File: config.mk
export PLATFORM = asap7
export DESIGN_NAME = vga_sync_rx
export DESIGN_NICKNAME = d
export VERILOG_FILES = /design/src/rtl/vga_sync_rx.sv
export SDC_FILE = /design/constraint.sdc
export NUM_CORES = 1
export LEC_CHECK = 0
export BUFFER_PORTS_ARGS = -buffer_cell BUFx2_ASAP7_75t_R
export CAP_MARGIN = 20
export CORE_MARGIN = 3
export CORE_UTILIZATION = 40
export CORNER = TC
export DETAILED_ROUTE_END_ITERATION = 12
export PLACE_DENSITY_LB_ADDON = 0.25
export SETUP_SLACK_MARGIN = 40.0
export SYNTH_ARGS = -nofsm -noshare
export SYNTH_HDL_FRONTEND = slang
export SYNTH_SLANG_ARGS = --single-unit
File: constraint.sdc
# times in ps, capacitances in fF
create_clock -name clk -period 930 [get_ports clk]
set_clock_uncertainty 10 [all_clocks]
set_input_delay 139.5 -clock clk [delete_from_list [all_inputs] [get_ports clk]]
set_output_delay 139.5 -clock clk [all_outputs]
set_load 5 [all_outputs]
File: src/rtl/vga_sync_rx.sv
// vga_sync_rx: recovers raster position, display-enable and lock from a VGA hsync/vsync pair.
// Define VGA_RX_MEASURE_EN to enable line/frame period measurement on h_period/v_period.
module vga_sync_rx #(
  parameter int H_VISIBLE  = 640,
  parameter int H_FP       = 16,
  parameter int H_SYNC     = 96,
  parameter int H_TOTAL    = 800,
  parameter int V_VISIBLE  = 480,
  parameter int V_FP       = 10,
  parameter int V_TOTAL    = 525,
  parameter int LOCK_LINES = 4
) (
  input  logic        clk,
  input  logic        reset,
  input  logic        hsync,
  input  logic        vsync,
  output logic [9:0]  px,
  output logic [9:0]  py,
  output logic        de,
  output logic        locked,
  output logic        frame_start,
  output logic        timing_err,
  output logic [11:0] h_period,
  output logic [11:0] v_period
);

  typedef enum logic [1:0] {
    ST_SEARCH = 2'd0,
    ST_HLOCK  = 2'd1,
    ST_VWAIT  = 2'd2,
    ST_LOCKED = 2'd3
  } state_t;

  localparam logic [9:0] HS      = 10'(H_VISIBLE + H_FP);
  localparam logic [9:0] HS_NEXT = 10'(H_VISIBLE + H_FP + 1);
  localparam logic [9:0] VS      = 10'(V_VISIBLE + V_FP);
  localparam logic [9:0] H_LAST  = 10'(H_TOTAL - 1);
  localparam logic [9:0] V_LAST  = 10'(V_TOTAL - 1);
  localparam logic [9:0] H_VIS   = 10'(H_VISIBLE);
  localparam logic [9:0] V_VIS   = 10'(V_VISIBLE);
  localparam int         GW      = $clog2(LOCK_LINES + 1);
  localparam logic [GW-1:0] GOOD_ZERO = GW'(0);
  localparam logic [GW-1:0] GOOD_ONE  = GW'(1);
  localparam logic [GW-1:0] GOOD_LAST = GW'(LOCK_LINES - 1);
  // A geometry whose sync pulse or porches do not fit the line/frame can never be trusted.
  localparam logic CFG_OK = ((H_VISIBLE + H_FP + H_SYNC < H_TOTAL) &&
                             (V_VISIBLE + V_FP < V_TOTAL) &&
                             (H_TOTAL <= 1024) && (V_TOTAL <= 1024) &&
                             (LOCK_LINES > 0)) ? 1'b1 : 1'b0;

  state_t        r_state;
  state_t        w_state_nxt;
  logic          r_hsync_q;
  logic          r_vsync_q;
  logic [9:0]    r_hcnt;
  logic [9:0]    r_vcnt;
  logic [9:0]    w_hcnt_nxt;
  logic [9:0]    w_vcnt_nxt;
  logic [9:0]    w_hcnt_run;
  logic [9:0]    w_vcnt_run;
  logic [GW-1:0] r_good;
  logic [GW-1:0] w_good_nxt;
  logic          r_timing_err;
  logic          w_err_nxt;
  logic          w_hfall;
  logic          w_vfall;
  logic          w_at_hs;
  logic          w_at_vs;
  logic          w_h_ok;
  logic          w_h_bad;
  logic          w_v_bad;

  assign w_hfall = r_hsync_q & ~hsync;
  assign w_vfall = r_vsync_q & ~vsync;
  assign w_at_hs = (r_hcnt == HS);
  assign w_at_vs = (r_hcnt == 10'd0) && (r_vcnt == VS);
  assign w_h_ok  = w_hfall & w_at_hs;
  assign w_h_bad = w_hfall ^ w_at_hs;
  assign w_v_bad = w_vfall ^ w_at_vs;

  // Free-running raster position before any resynchronising load.
  always_comb begin
    w_hcnt_run = r_hcnt + 10'd1;
    w_vcnt_run = r_vcnt;
    if (r_hcnt == H_LAST) begin
      w_hcnt_run = 10'd0;
      if (r_vcnt == V_LAST) begin
        w_vcnt_run = 10'd0;
      end else begin
        w_vcnt_run = r_vcnt + 10'd1;
      end
    end else begin
      w_hcnt_run = r_hcnt + 10'd1;
    end
  end

  // Lock FSM next-state, counter loads and violation detection.
  always_comb begin
    w_state_nxt = r_state;
    w_good_nxt  = r_good;
    w_hcnt_nxt  = w_hcnt_run;
    w_vcnt_nxt  = w_vcnt_run;
    w_err_nxt   = 1'b0;
    case (r_state)
      ST_SEARCH: begin
        if (w_hfall) begin
          w_state_nxt = ST_HLOCK;
          w_good_nxt  = GOOD_ZERO;
          w_hcnt_nxt  = HS_NEXT;
        end else begin
          w_state_nxt = ST_SEARCH;
        end
      end
      ST_HLOCK: begin
        if (w_hfall) begin
          w_hcnt_nxt = HS_NEXT;
        end else begin
          w_hcnt_nxt = w_hcnt_run;
        end
        if (w_h_bad) begin
          w_good_nxt = GOOD_ZERO;
        end else if (w_h_ok) begin
          w_good_nxt = r_good + GOOD_ONE;
          if (r_good == GOOD_LAST) begin
            w_state_nxt = ST_VWAIT;
          end else begin
            w_state_nxt = ST_HLOCK;
          end
        end else begin
          w_good_nxt = r_good;
        end
      end
      ST_VWAIT: begin
        // The vsync edge pins both axes; it marks sample (0, VS).
        if (w_vfall) begin
          w_vcnt_nxt = VS;
          w_hcnt_nxt = 10'd1;
        end else if (w_hfall) begin
          w_hcnt_nxt = HS_NEXT;
        end else begin
          w_hcnt_nxt = w_hcnt_run;
        end
        if (w_h_bad) begin
          w_state_nxt = ST_HLOCK;
          w_good_nxt  = GOOD_ZERO;
        end else if (w_vfall && CFG_OK) begin
          w_state_nxt = ST_LOCKED;
        end else begin
          w_state_nxt = ST_VWAIT;
        end
      end
      ST_LOCKED: begin
        if (w_h_bad || w_v_bad) begin
          w_state_nxt = ST_SEARCH;
          w_good_nxt  = GOOD_ZERO;
          w_err_nxt   = 1'b1;
        end else begin
          w_state_nxt = ST_LOCKED;
        end
      end
      default: begin
        w_state_nxt = ST_SEARCH;
        w_good_nxt  = GOOD_ZERO;
      end
    endcase
  end

  // State, raster counters, sync history and the error pulse.
  always_ff @(posedge clk) begin
    if (reset) begin
      r_state      <= ST_SEARCH;
      r_good       <= GOOD_ZERO;
      r_hcnt       <= 10'd0;
      r_vcnt       <= 10'd0;
      r_hsync_q    <= 1'b1;
      r_vsync_q    <= 1'b1;
      r_timing_err <= 1'b0;
    end else begin
      r_state      <= w_state_nxt;
      r_good       <= w_good_nxt;
      r_hcnt       <= w_hcnt_nxt;
      r_vcnt       <= w_vcnt_nxt;
      r_hsync_q    <= hsync;
      r_vsync_q    <= vsync;
      r_timing_err <= w_err_nxt;
    end
  end

`ifdef VGA_RX_MEASURE_EN
  logic [11:0] r_hcyc;
  logic [11:0] r_vlines;
  logic [11:0] r_h_period;
  logic [11:0] r_v_period;

  function automatic logic [11:0] sat_inc(input logic [11:0] v);
    return (v == 12'hFFF) ? v : v + 12'd1;
  endfunction

  // Cycles between hsync edges and hsync edges between vsync edges, sampled on each edge.
  always_ff @(posedge clk) begin
    if (reset) begin
      r_hcyc     <= 12'd0;
      r_vlines   <= 12'd0;
      r_h_period <= 12'd0;
      r_v_period <= 12'd0;
    end else begin
      if (w_hfall) begin
        r_h_period <= r_hcyc;
        r_hcyc     <= 12'd1;
      end else begin
        r_hcyc     <= sat_inc(r_hcyc);
      end
      if (w_vfall) begin
        r_v_period <= w_hfall ? sat_inc(r_vlines) : r_vlines;
        r_vlines   <= w_hfall ? 12'd1 : 12'd0;
      end else if (w_hfall) begin
        r_vlines   <= sat_inc(r_vlines);
      end else begin
        r_vlines   <= r_vlines;
      end
    end
  end

  assign h_period = r_h_period;
  assign v_period = r_v_period;
`else
  assign h_period = 12'd0;
  assign v_period = 12'd0;
`endif

  assign px          = r_hcnt;
  assign py          = r_vcnt;
  assign locked      = (r_state == ST_LOCKED);
  assign de          = locked && (r_hcnt < H_VIS) && (r_vcnt < V_VIS);
  assign frame_start = locked && (r_hcnt == 10'd0) && (r_vcnt == 10'd0);
  assign timing_err  = r_timing_err;

endmodule

==> results of run 1 <==
layout by cell type, fill, tap and decap left out, types with 3 or more instances in the layout:
cell type	n
XNOR2x2	8
OA21x2	5
OR2x2	8
OA211x2	7
OAI21x1	5
BUFx2	30
XNOR2x1	4
INVx1	27
AO21x1	4
TIELOx1	24
NAND2x1	13
AND5x1	3
OR5x1	4
AND4x1	4
AND3x1	11
NOR2x1	9
DFFHQNx1	28
AOI21x1	6
OR3x1	13
AND2x2	8
OR4x1	6
metal layers:
layer / vias to the layer above / track usage (%)
M4: 27 / 2.48
M2: 893 / 6.74
M6: 0 / 0
M5: 0 / 1.61
M3: 89 / 5.44
M7: - / 0
M1: 701 / -
cell families after synthesis:
kind of cell    after synthesis  synth area share, %
compound gates               31                 14.6
xor+xnor                     14                 9.20
buf+inv                      58                 13.8
flops                        28                 32.6
other cells                   1                0.175
simple gates                 80                 29.6
through the flow:
step           worst slack, ps  hold WS, ps
2_1_floorplan              581         58.4
3_3_place_gp               553         62.1
3_5_place_dp               548         61.7
4_1_cts                    491         61.5
5_1_grt                    480         64.8
6_report                   491         61.2
area by class of cell:
cell class | count | area, um2 | share of cell area, %
Clock buffer | 4 | 0.335 | 1.21
Inverter | 27 | 1.18 | 4.26
Multi-Input combinational cell | 125 | 13.4 | 48.3
Sequential cell | 28 | 8.16 | 29.5
Tap cell | 56 | 1.63 | 5.89
Tie cell | 24 | 1.05 | 3.79
Timing Repair Buffer | 27 | 1.97 | 7.10
worst max path at each step:
stage / to / cells after the start
final: frame_start / 5
after detailed placement: py[9] / 6
after global routing: frame_start / 5
after floorplan: frame_start / 4
after CTS: frame_start / 5
after global placement: py[9] / 6
worst reg2reg max path, delay by kind of cell (launching register included):
family / cells / stage delay (ps)
AOI/OAI and AO/OA: 1 / 13
xor gates and xnor gates: 1 / 25
DFF: 1 / 74
and+or+nand+nor: 4 / 254
state kept, by name, summed over array words and instances (netlist names):
register    count
px             10
r_state         2
py             10
r_hsync_q       1
timing_err      1
r_vsync_q       1
r_good          3
power groups by stage:
stage | Combinational [mW] | Sequential [mW] | Clock, mW
2_1_floorplan | 0.0119 | 0.0383 | 0
3_3_place_gp | 0.0113 | 0.0386 | 0
3_5_place_dp | 0.0112 | 0.0386 | 0
4_1_cts | 0.0113 | 0.0369 | 0.0165
5_1_grt | 0.0121 | 0.0370 | 0.0171
6_report | 0.0113 | 0.0369 | 0.0161
==> run_results.csv, run 1 <==
group,metric,value,unit
logic_synthesis,synth.most_common_cell,"BUFx2",
routing,post_drt_wl_per_cell,1.85,um
timing,setup_violations,0,
global_routing,grt-ovfl-total,0,
setup_path,path_delay_family,"simple AND/OR/NAND/NOR gates",
die,start_util,42.0,%
setup_path,reg2regPathDepth,6,
power,p_leak,23.8,nW
logic_synthesis,synth_seq_cells,28,
die,die_y,13.9,um
logic_synthesis,ys_seq_area_share,32.6,%
timing,period_share,47.2,%
routing,m2Wirelength,209,um
setup_path,required,781,ps
setup_path,worst_r2r_endpoint,"py[6]",
place,hpwlAfterDp,450,um
setup_path,start_kind,"flip-flop",
routing,wl,539,um
layout,fin_util,46.5,%
hold_path,hold_end,"r_good[2]",
setup_path,crit_chain,"AND5x1 > NAND3x1 > INVx1 > AND5x1 > BUFx2",
cts,cts_made_buffers,3,
logic_synthesis,ys_warn_count,1,
cts,clkLatencyLatePin,54,ps
cts,cts_setup_buffers,0,
routing,dr_wl_m3,215,um
timing,finalMaxSlewViolations,0,
layout,stdcell_area,27.7,um2
routing,via_count,1710,
layout,drive_gt1_share,29.4,%
logic_synthesis,synth_area_leader_cell,"DFFHQNx1",
logic_synthesis,synth_area,25.0,um2
place,portBuffers,27,
global_routing,grt_pass1_wl,818,um
power,p_clk_share,25.0,%
timing,rsz0062_at_grt,"no",
routing,ant_nets,0,
power,seqPwrFrac,57.4,%
routing,drt_iter0_markers,46,
logic_synthesis,ys_types,27,
timing,finalSetupTns,0,ps
setup_path,cp_max_fo,6,
layout,fillers,331,
die,ios,52,
layout,nets,240,
power,p_int,0.0448,mW
setup_path,r2r-start,"px[1]",
die,die_w,13.9,um
logic_synthesis,netlist.area_leader.share,32.6,%
power,pwr_density_cell,2320,nW/um2
global_routing,grt_pass1_vias,1621,
logic_synthesis,syn_area_per_cell,0.118,um2
timing,clock.fmax,2.28,GHz
setup_path,arrival,289,ps
hold_path,min-delay-start,"r_good[2]",
cts,numClockSinks,28,
die,dieArea,194,um2
power,irDropWorstVdd,0.591,mV
routing,routed.top_layer,"M5",
setup_path,setup.worst_path.start,"px[8]",
power,p_comb_share,17.6,%
cts,htree_levels,1,
die,core,59.6,um2
cts,cts_tree,"built",
power,p_sw,0.0195,mW
place,gp_congestion,0.540,
cts,postCtsHoldBufs,0,
cts,clk_pin_slew_worst_paths,49,ps
cts,clockBufferDepth,2,
routing,drc,0,
setup_path,crit_type,"reg -> out",
global_routing,gr-usage-all-layers,3.28,%
place,dp.cells,287,
setup_path,crit_top_cell,"AND5x1",
logic_synthesis,synthTopCellsByArea,"DFFHQNx1 33%, BUFx2 8.7%, XNOR2x2 5.1%, INVx1 4.7%, NAND2x1 4.5%",
layout,stdcell_count,291,
power,sw_frac_of_total,30.3,%
routing,wl_m4,67,um
place,placed_area,27.4,um2
timing,worst_pin_slew,89.2,ps
routing,dr.pass1.iters,2,
setup_path,rrSetupSlack,538,ps
global_routing,grt_max_degree,17,
hold_path,hold_path_depth,3,
layout,syn2layout_area_growth,10.7,%
cts,clockRootBuffer,"BUFx2",
logic_synthesis,synth_common_cells,"30 x BUFx2, 28 x DFFHQNx1, 27 x INVx1, 13 x NAND2x1, 13 x OR3x1",
logic_synthesis,syn_inst,212,
logic_synthesis,postSynth.asyncResetShare,0,%
setup_path,cp_slowest_stage_delay,78,ps
power,power.total,0.0644,mW
cts,cts_resized,0,
setup_path,cp-end-kind,"output port",
die,core.rowCount,28,
status,outcome,"completed",
logic_synthesis,synth_ff_type,"DFFHQNx1",
setup_path,cp_slowest_cell,"DFFHQNx1",
routing,drt-vias-per-instance,5.88,
hold_path,min_path_type,"reg -> reg",
timing,hold_violations,0,
timing,min_period,439,ps
layout,antennaDiodeCount,0,
timing,relSlewSlack,72.1,%
run,drv_cap,0,
setup_path,critical_path_buf_inv_count,2,
Power figures use the tool's default switching activity.
==> run 2: changes to the inputs <==
- ABC_AREA: not set -> 1
- clock period: 930 -> 420 ps (I/O delays scaled with it)
==> run 2 against run 1 <==
Effect of this change: first-iteration DRC count is 26% lower; worst hold slack worse by 45 ps; combinational power grew to 2.8 times the previous value; via count is 15% higher; sequential cell count stayed put; non-clock buffer count stayed put; worst setup slack worse by 430 ps; die area is 12% higher; largest power group unchanged.
==> run_results.csv, run 2 <==
group,metric,value,unit
global_routing,grt_max_degree,15,
layout,nets,295,
setup_path,cp_slowest_stage_delay,95,ps
global_routing,grt_pass1_vias,1879,
routing,drc,0,
die,core,72.8,um2
setup_path,crit_type,"reg -> out",
logic_synthesis,synth_area_leader_cell,"DFFHQNx1",
setup_path,cp-end-kind,"output port",
layout,layout_common_cells,"36 x INVx1, 30 x BUFx2, 28 x DFFHQNx1",
setup_path,r2r-start,"px[5]",
global_routing,grt_pass1_wl,970,um
cts,postCtsHoldBufs,0,
timing,finalSetupTns,0,ps
logic_synthesis,ys_seq_area_share,26.8,%
setup_path,arrival,289,ps
logic_synthesis,ys_warn_count,1,
cts,htree_levels,1,
setup_path,cp_max_fo,7,
layout,drive_gt1_share,30.1,%
die,die_w,14.7,um
timing,clock.fmax,2.76,GHz
timing,worst_pin_slew,86.1,ps
die,die_y,14.7,um
setup_path,cp_slowest_cell,"DFFHQNx1",
logic_synthesis,synthTopCellsByArea,"DFFHQNx1 27%, NAND2x1 7.5%, BUFx2 6.2%, AOI21x1 5.8%, NOR2x1 5.5%",
cts,clk_pin_slew_worst_paths,48,ps
power,pwr_density_cell,4410,nW/um2
timing,period_share,86.1,%
routing,post_drt_wl_per_cell,1.79,um
logic_synthesis,synthXorXnorAreaFrac,4.84,%
cts,clkLatencyLatePin,54,ps
setup_path,rrSetupSlack,118,ps
global_routing,gr-usage-all-layers,3.53,%
cts,numClockSinks,28,
status,outcome,"completed",
layout,antennaDiodeCount,0,
place,gp_congestion,0.546,
timing,finalMaxSlewViolations,0,
timing,hold_violations,0,
setup_path,crit_chain,"AND2x2 > NAND2x1 > NOR2x1 > AND5x1 > BUFx2",
cts,clockRootBuffer,"BUFx2",
routing,ant_nets,0,
layout,stdcell_count,351,
routing,via_count,1965,
hold_path,min_path_type,"in -> reg",
logic_synthesis,synth_simple_gate_area_share,38.8,%
run,drv_cap,0,
cts,cts_setup_buffers,0,
timing,min_period,362,ps
place,dp.cells,348,
setup_path,path_delay_family,"simple AND/OR/NAND/NOR gates",
place,portBuffers,27,
logic_synthesis,synthAdderAreaFrac,0,%
power,p_leak,28.2,nW
logic_synthesis,synth_seq_cells,28,
routing,drt_iter0_markers,34,
layout,final_common_cell,"INVx1",
cts,cts_tree,"built",
die,core.rowCount,31,
logic_synthesis,synth_comb_area_leader,"simple AND/OR/NAND/NOR gates",
timing,relSlewSlack,73.1,%
logic_synthesis,synth_compound_area_share,14.1,%
setup_path,start_kind,"flip-flop",
die,ios,52,
hold_path,min-delay-start,"vsync",
global_routing,grt-ovfl-total,0,
logic_synthesis,syn_area_per_cell,0.115,um2
logic_synthesis,synth.most_common_cell,"INVx1",
logic_synthesis,postSynth.asyncResetShare,0,%
place,hpwlAfterDp,538,um
setup_path,required,347,ps
logic_synthesis,syn_inst,265,
cts,clockBufferDepth,2,
power,irDropWorstVdd,1.23,mV
timing,setup_violations,0,
logic_synthesis,ys_types,33,
setup_path,setup.worst_path.start,"px[7]",
die,dieArea,217,um2
layout,fillers,426,
routing,drt-vias-per-instance,5.60,
layout,syn2layout_area_growth,8.96,%
cts,cts_made_buffers,3,
timing,rsz0062_at_grt,"no",
logic_synthesis,netlist.area_leader.share,26.8,%
logic_synthesis,synth_ff_type,"DFFHQNx1",
logic_synthesis,synth_area,30.4,um2
routing,dr_wl_m3,272,um
routing,m2Wirelength,255,um
cts,cts_resized,0,
setup_path,critical_path_buf_inv_count,1,
routing,dr.pass1.iters,2,
logic_synthesis,synth_common_cells,"36 x INVx1, 28 x DFFHQNx1, 26 x BUFx2, 26 x NAND2x1, 19 x NOR2x1",
die,start_util,41.8,%
routing,wl,630,um
routing,wl_m4,65,um
[run 2: cell types whose count changed after synthesis, moves of 8 or more]
cell,previous run,this run
NAND2x1,13,26
INVx1,27,36
OR3x1,13,2
NOR2x1,9,19
INVx2,0,11
NOR2x2,0,8
AOI21x1,6,15
[run 2: where the power goes]
group / total (mW) / internal, mW / switching [mW]
Sequential: 0.0835 / 0.0800 / 0.00346
Clock: 0.0308 / 0.00753 / 0.0232
Combinational: 0.0319 / 0.00896 / 0.0230
[run 2: cell families after synthesis]
group,Yosys count
other cells,1
simple gates,110
xor+xnor,9
compound gates,39
buf+inv,78
flops,28
[run 2: path summary, 6_finish.rpt]
check / to / depth (start not counted)
max: frame_start / 5
min reg2reg: r_good[2] / 3
min: r_vsync_q / 2
max reg2reg: py[8] / 9
[run 2: stage by stage]
step	power, mW	setup WS, ps	hold slack (ps)	cell area [um2]	utilization, %
5_1_grt	0.151	47.6	13.5	33.1	45.5
2_1_floorplan	0.120	141	57.7	31.4	-
6_report	0.146	58.2	16.5	33.1	45.5
3_5_place_dp	0.119	123	61.4	32.9	45.2
4_1_cts	0.147	56.7	15.9	33.1	45.5
3_3_place_gp	0.119	126	61.1	32.9	45.2
[run 2: layout make-up]
| cell class | count | area [um2] | share of cell area (%) |
|---|---|---|---|
| timing repair buffer | 27 | 1.97 | 5.94 |
| inverter | 49 | 2.36 | 7.13 |
| tap | 62 | 1.81 | 5.46 |
| sequential | 28 | 8.16 | 24.6 |
| multi-input combinational | 158 | 17.6 | 53.0 |
| clock buffer | 3 | 0.219 | 0.660 |
| tie | 24 | 1.05 | 3.17 |
[run 2: routing by layer]
layer	GRT usage (%)	part of all wire, %	vias up
M7	0	0	-
M6	0	0	0
M5	1.14	5.9	0
M4	1.96	10	31
M3	6.52	43	90
M2	7.61	40	1022
M1	-	-	822
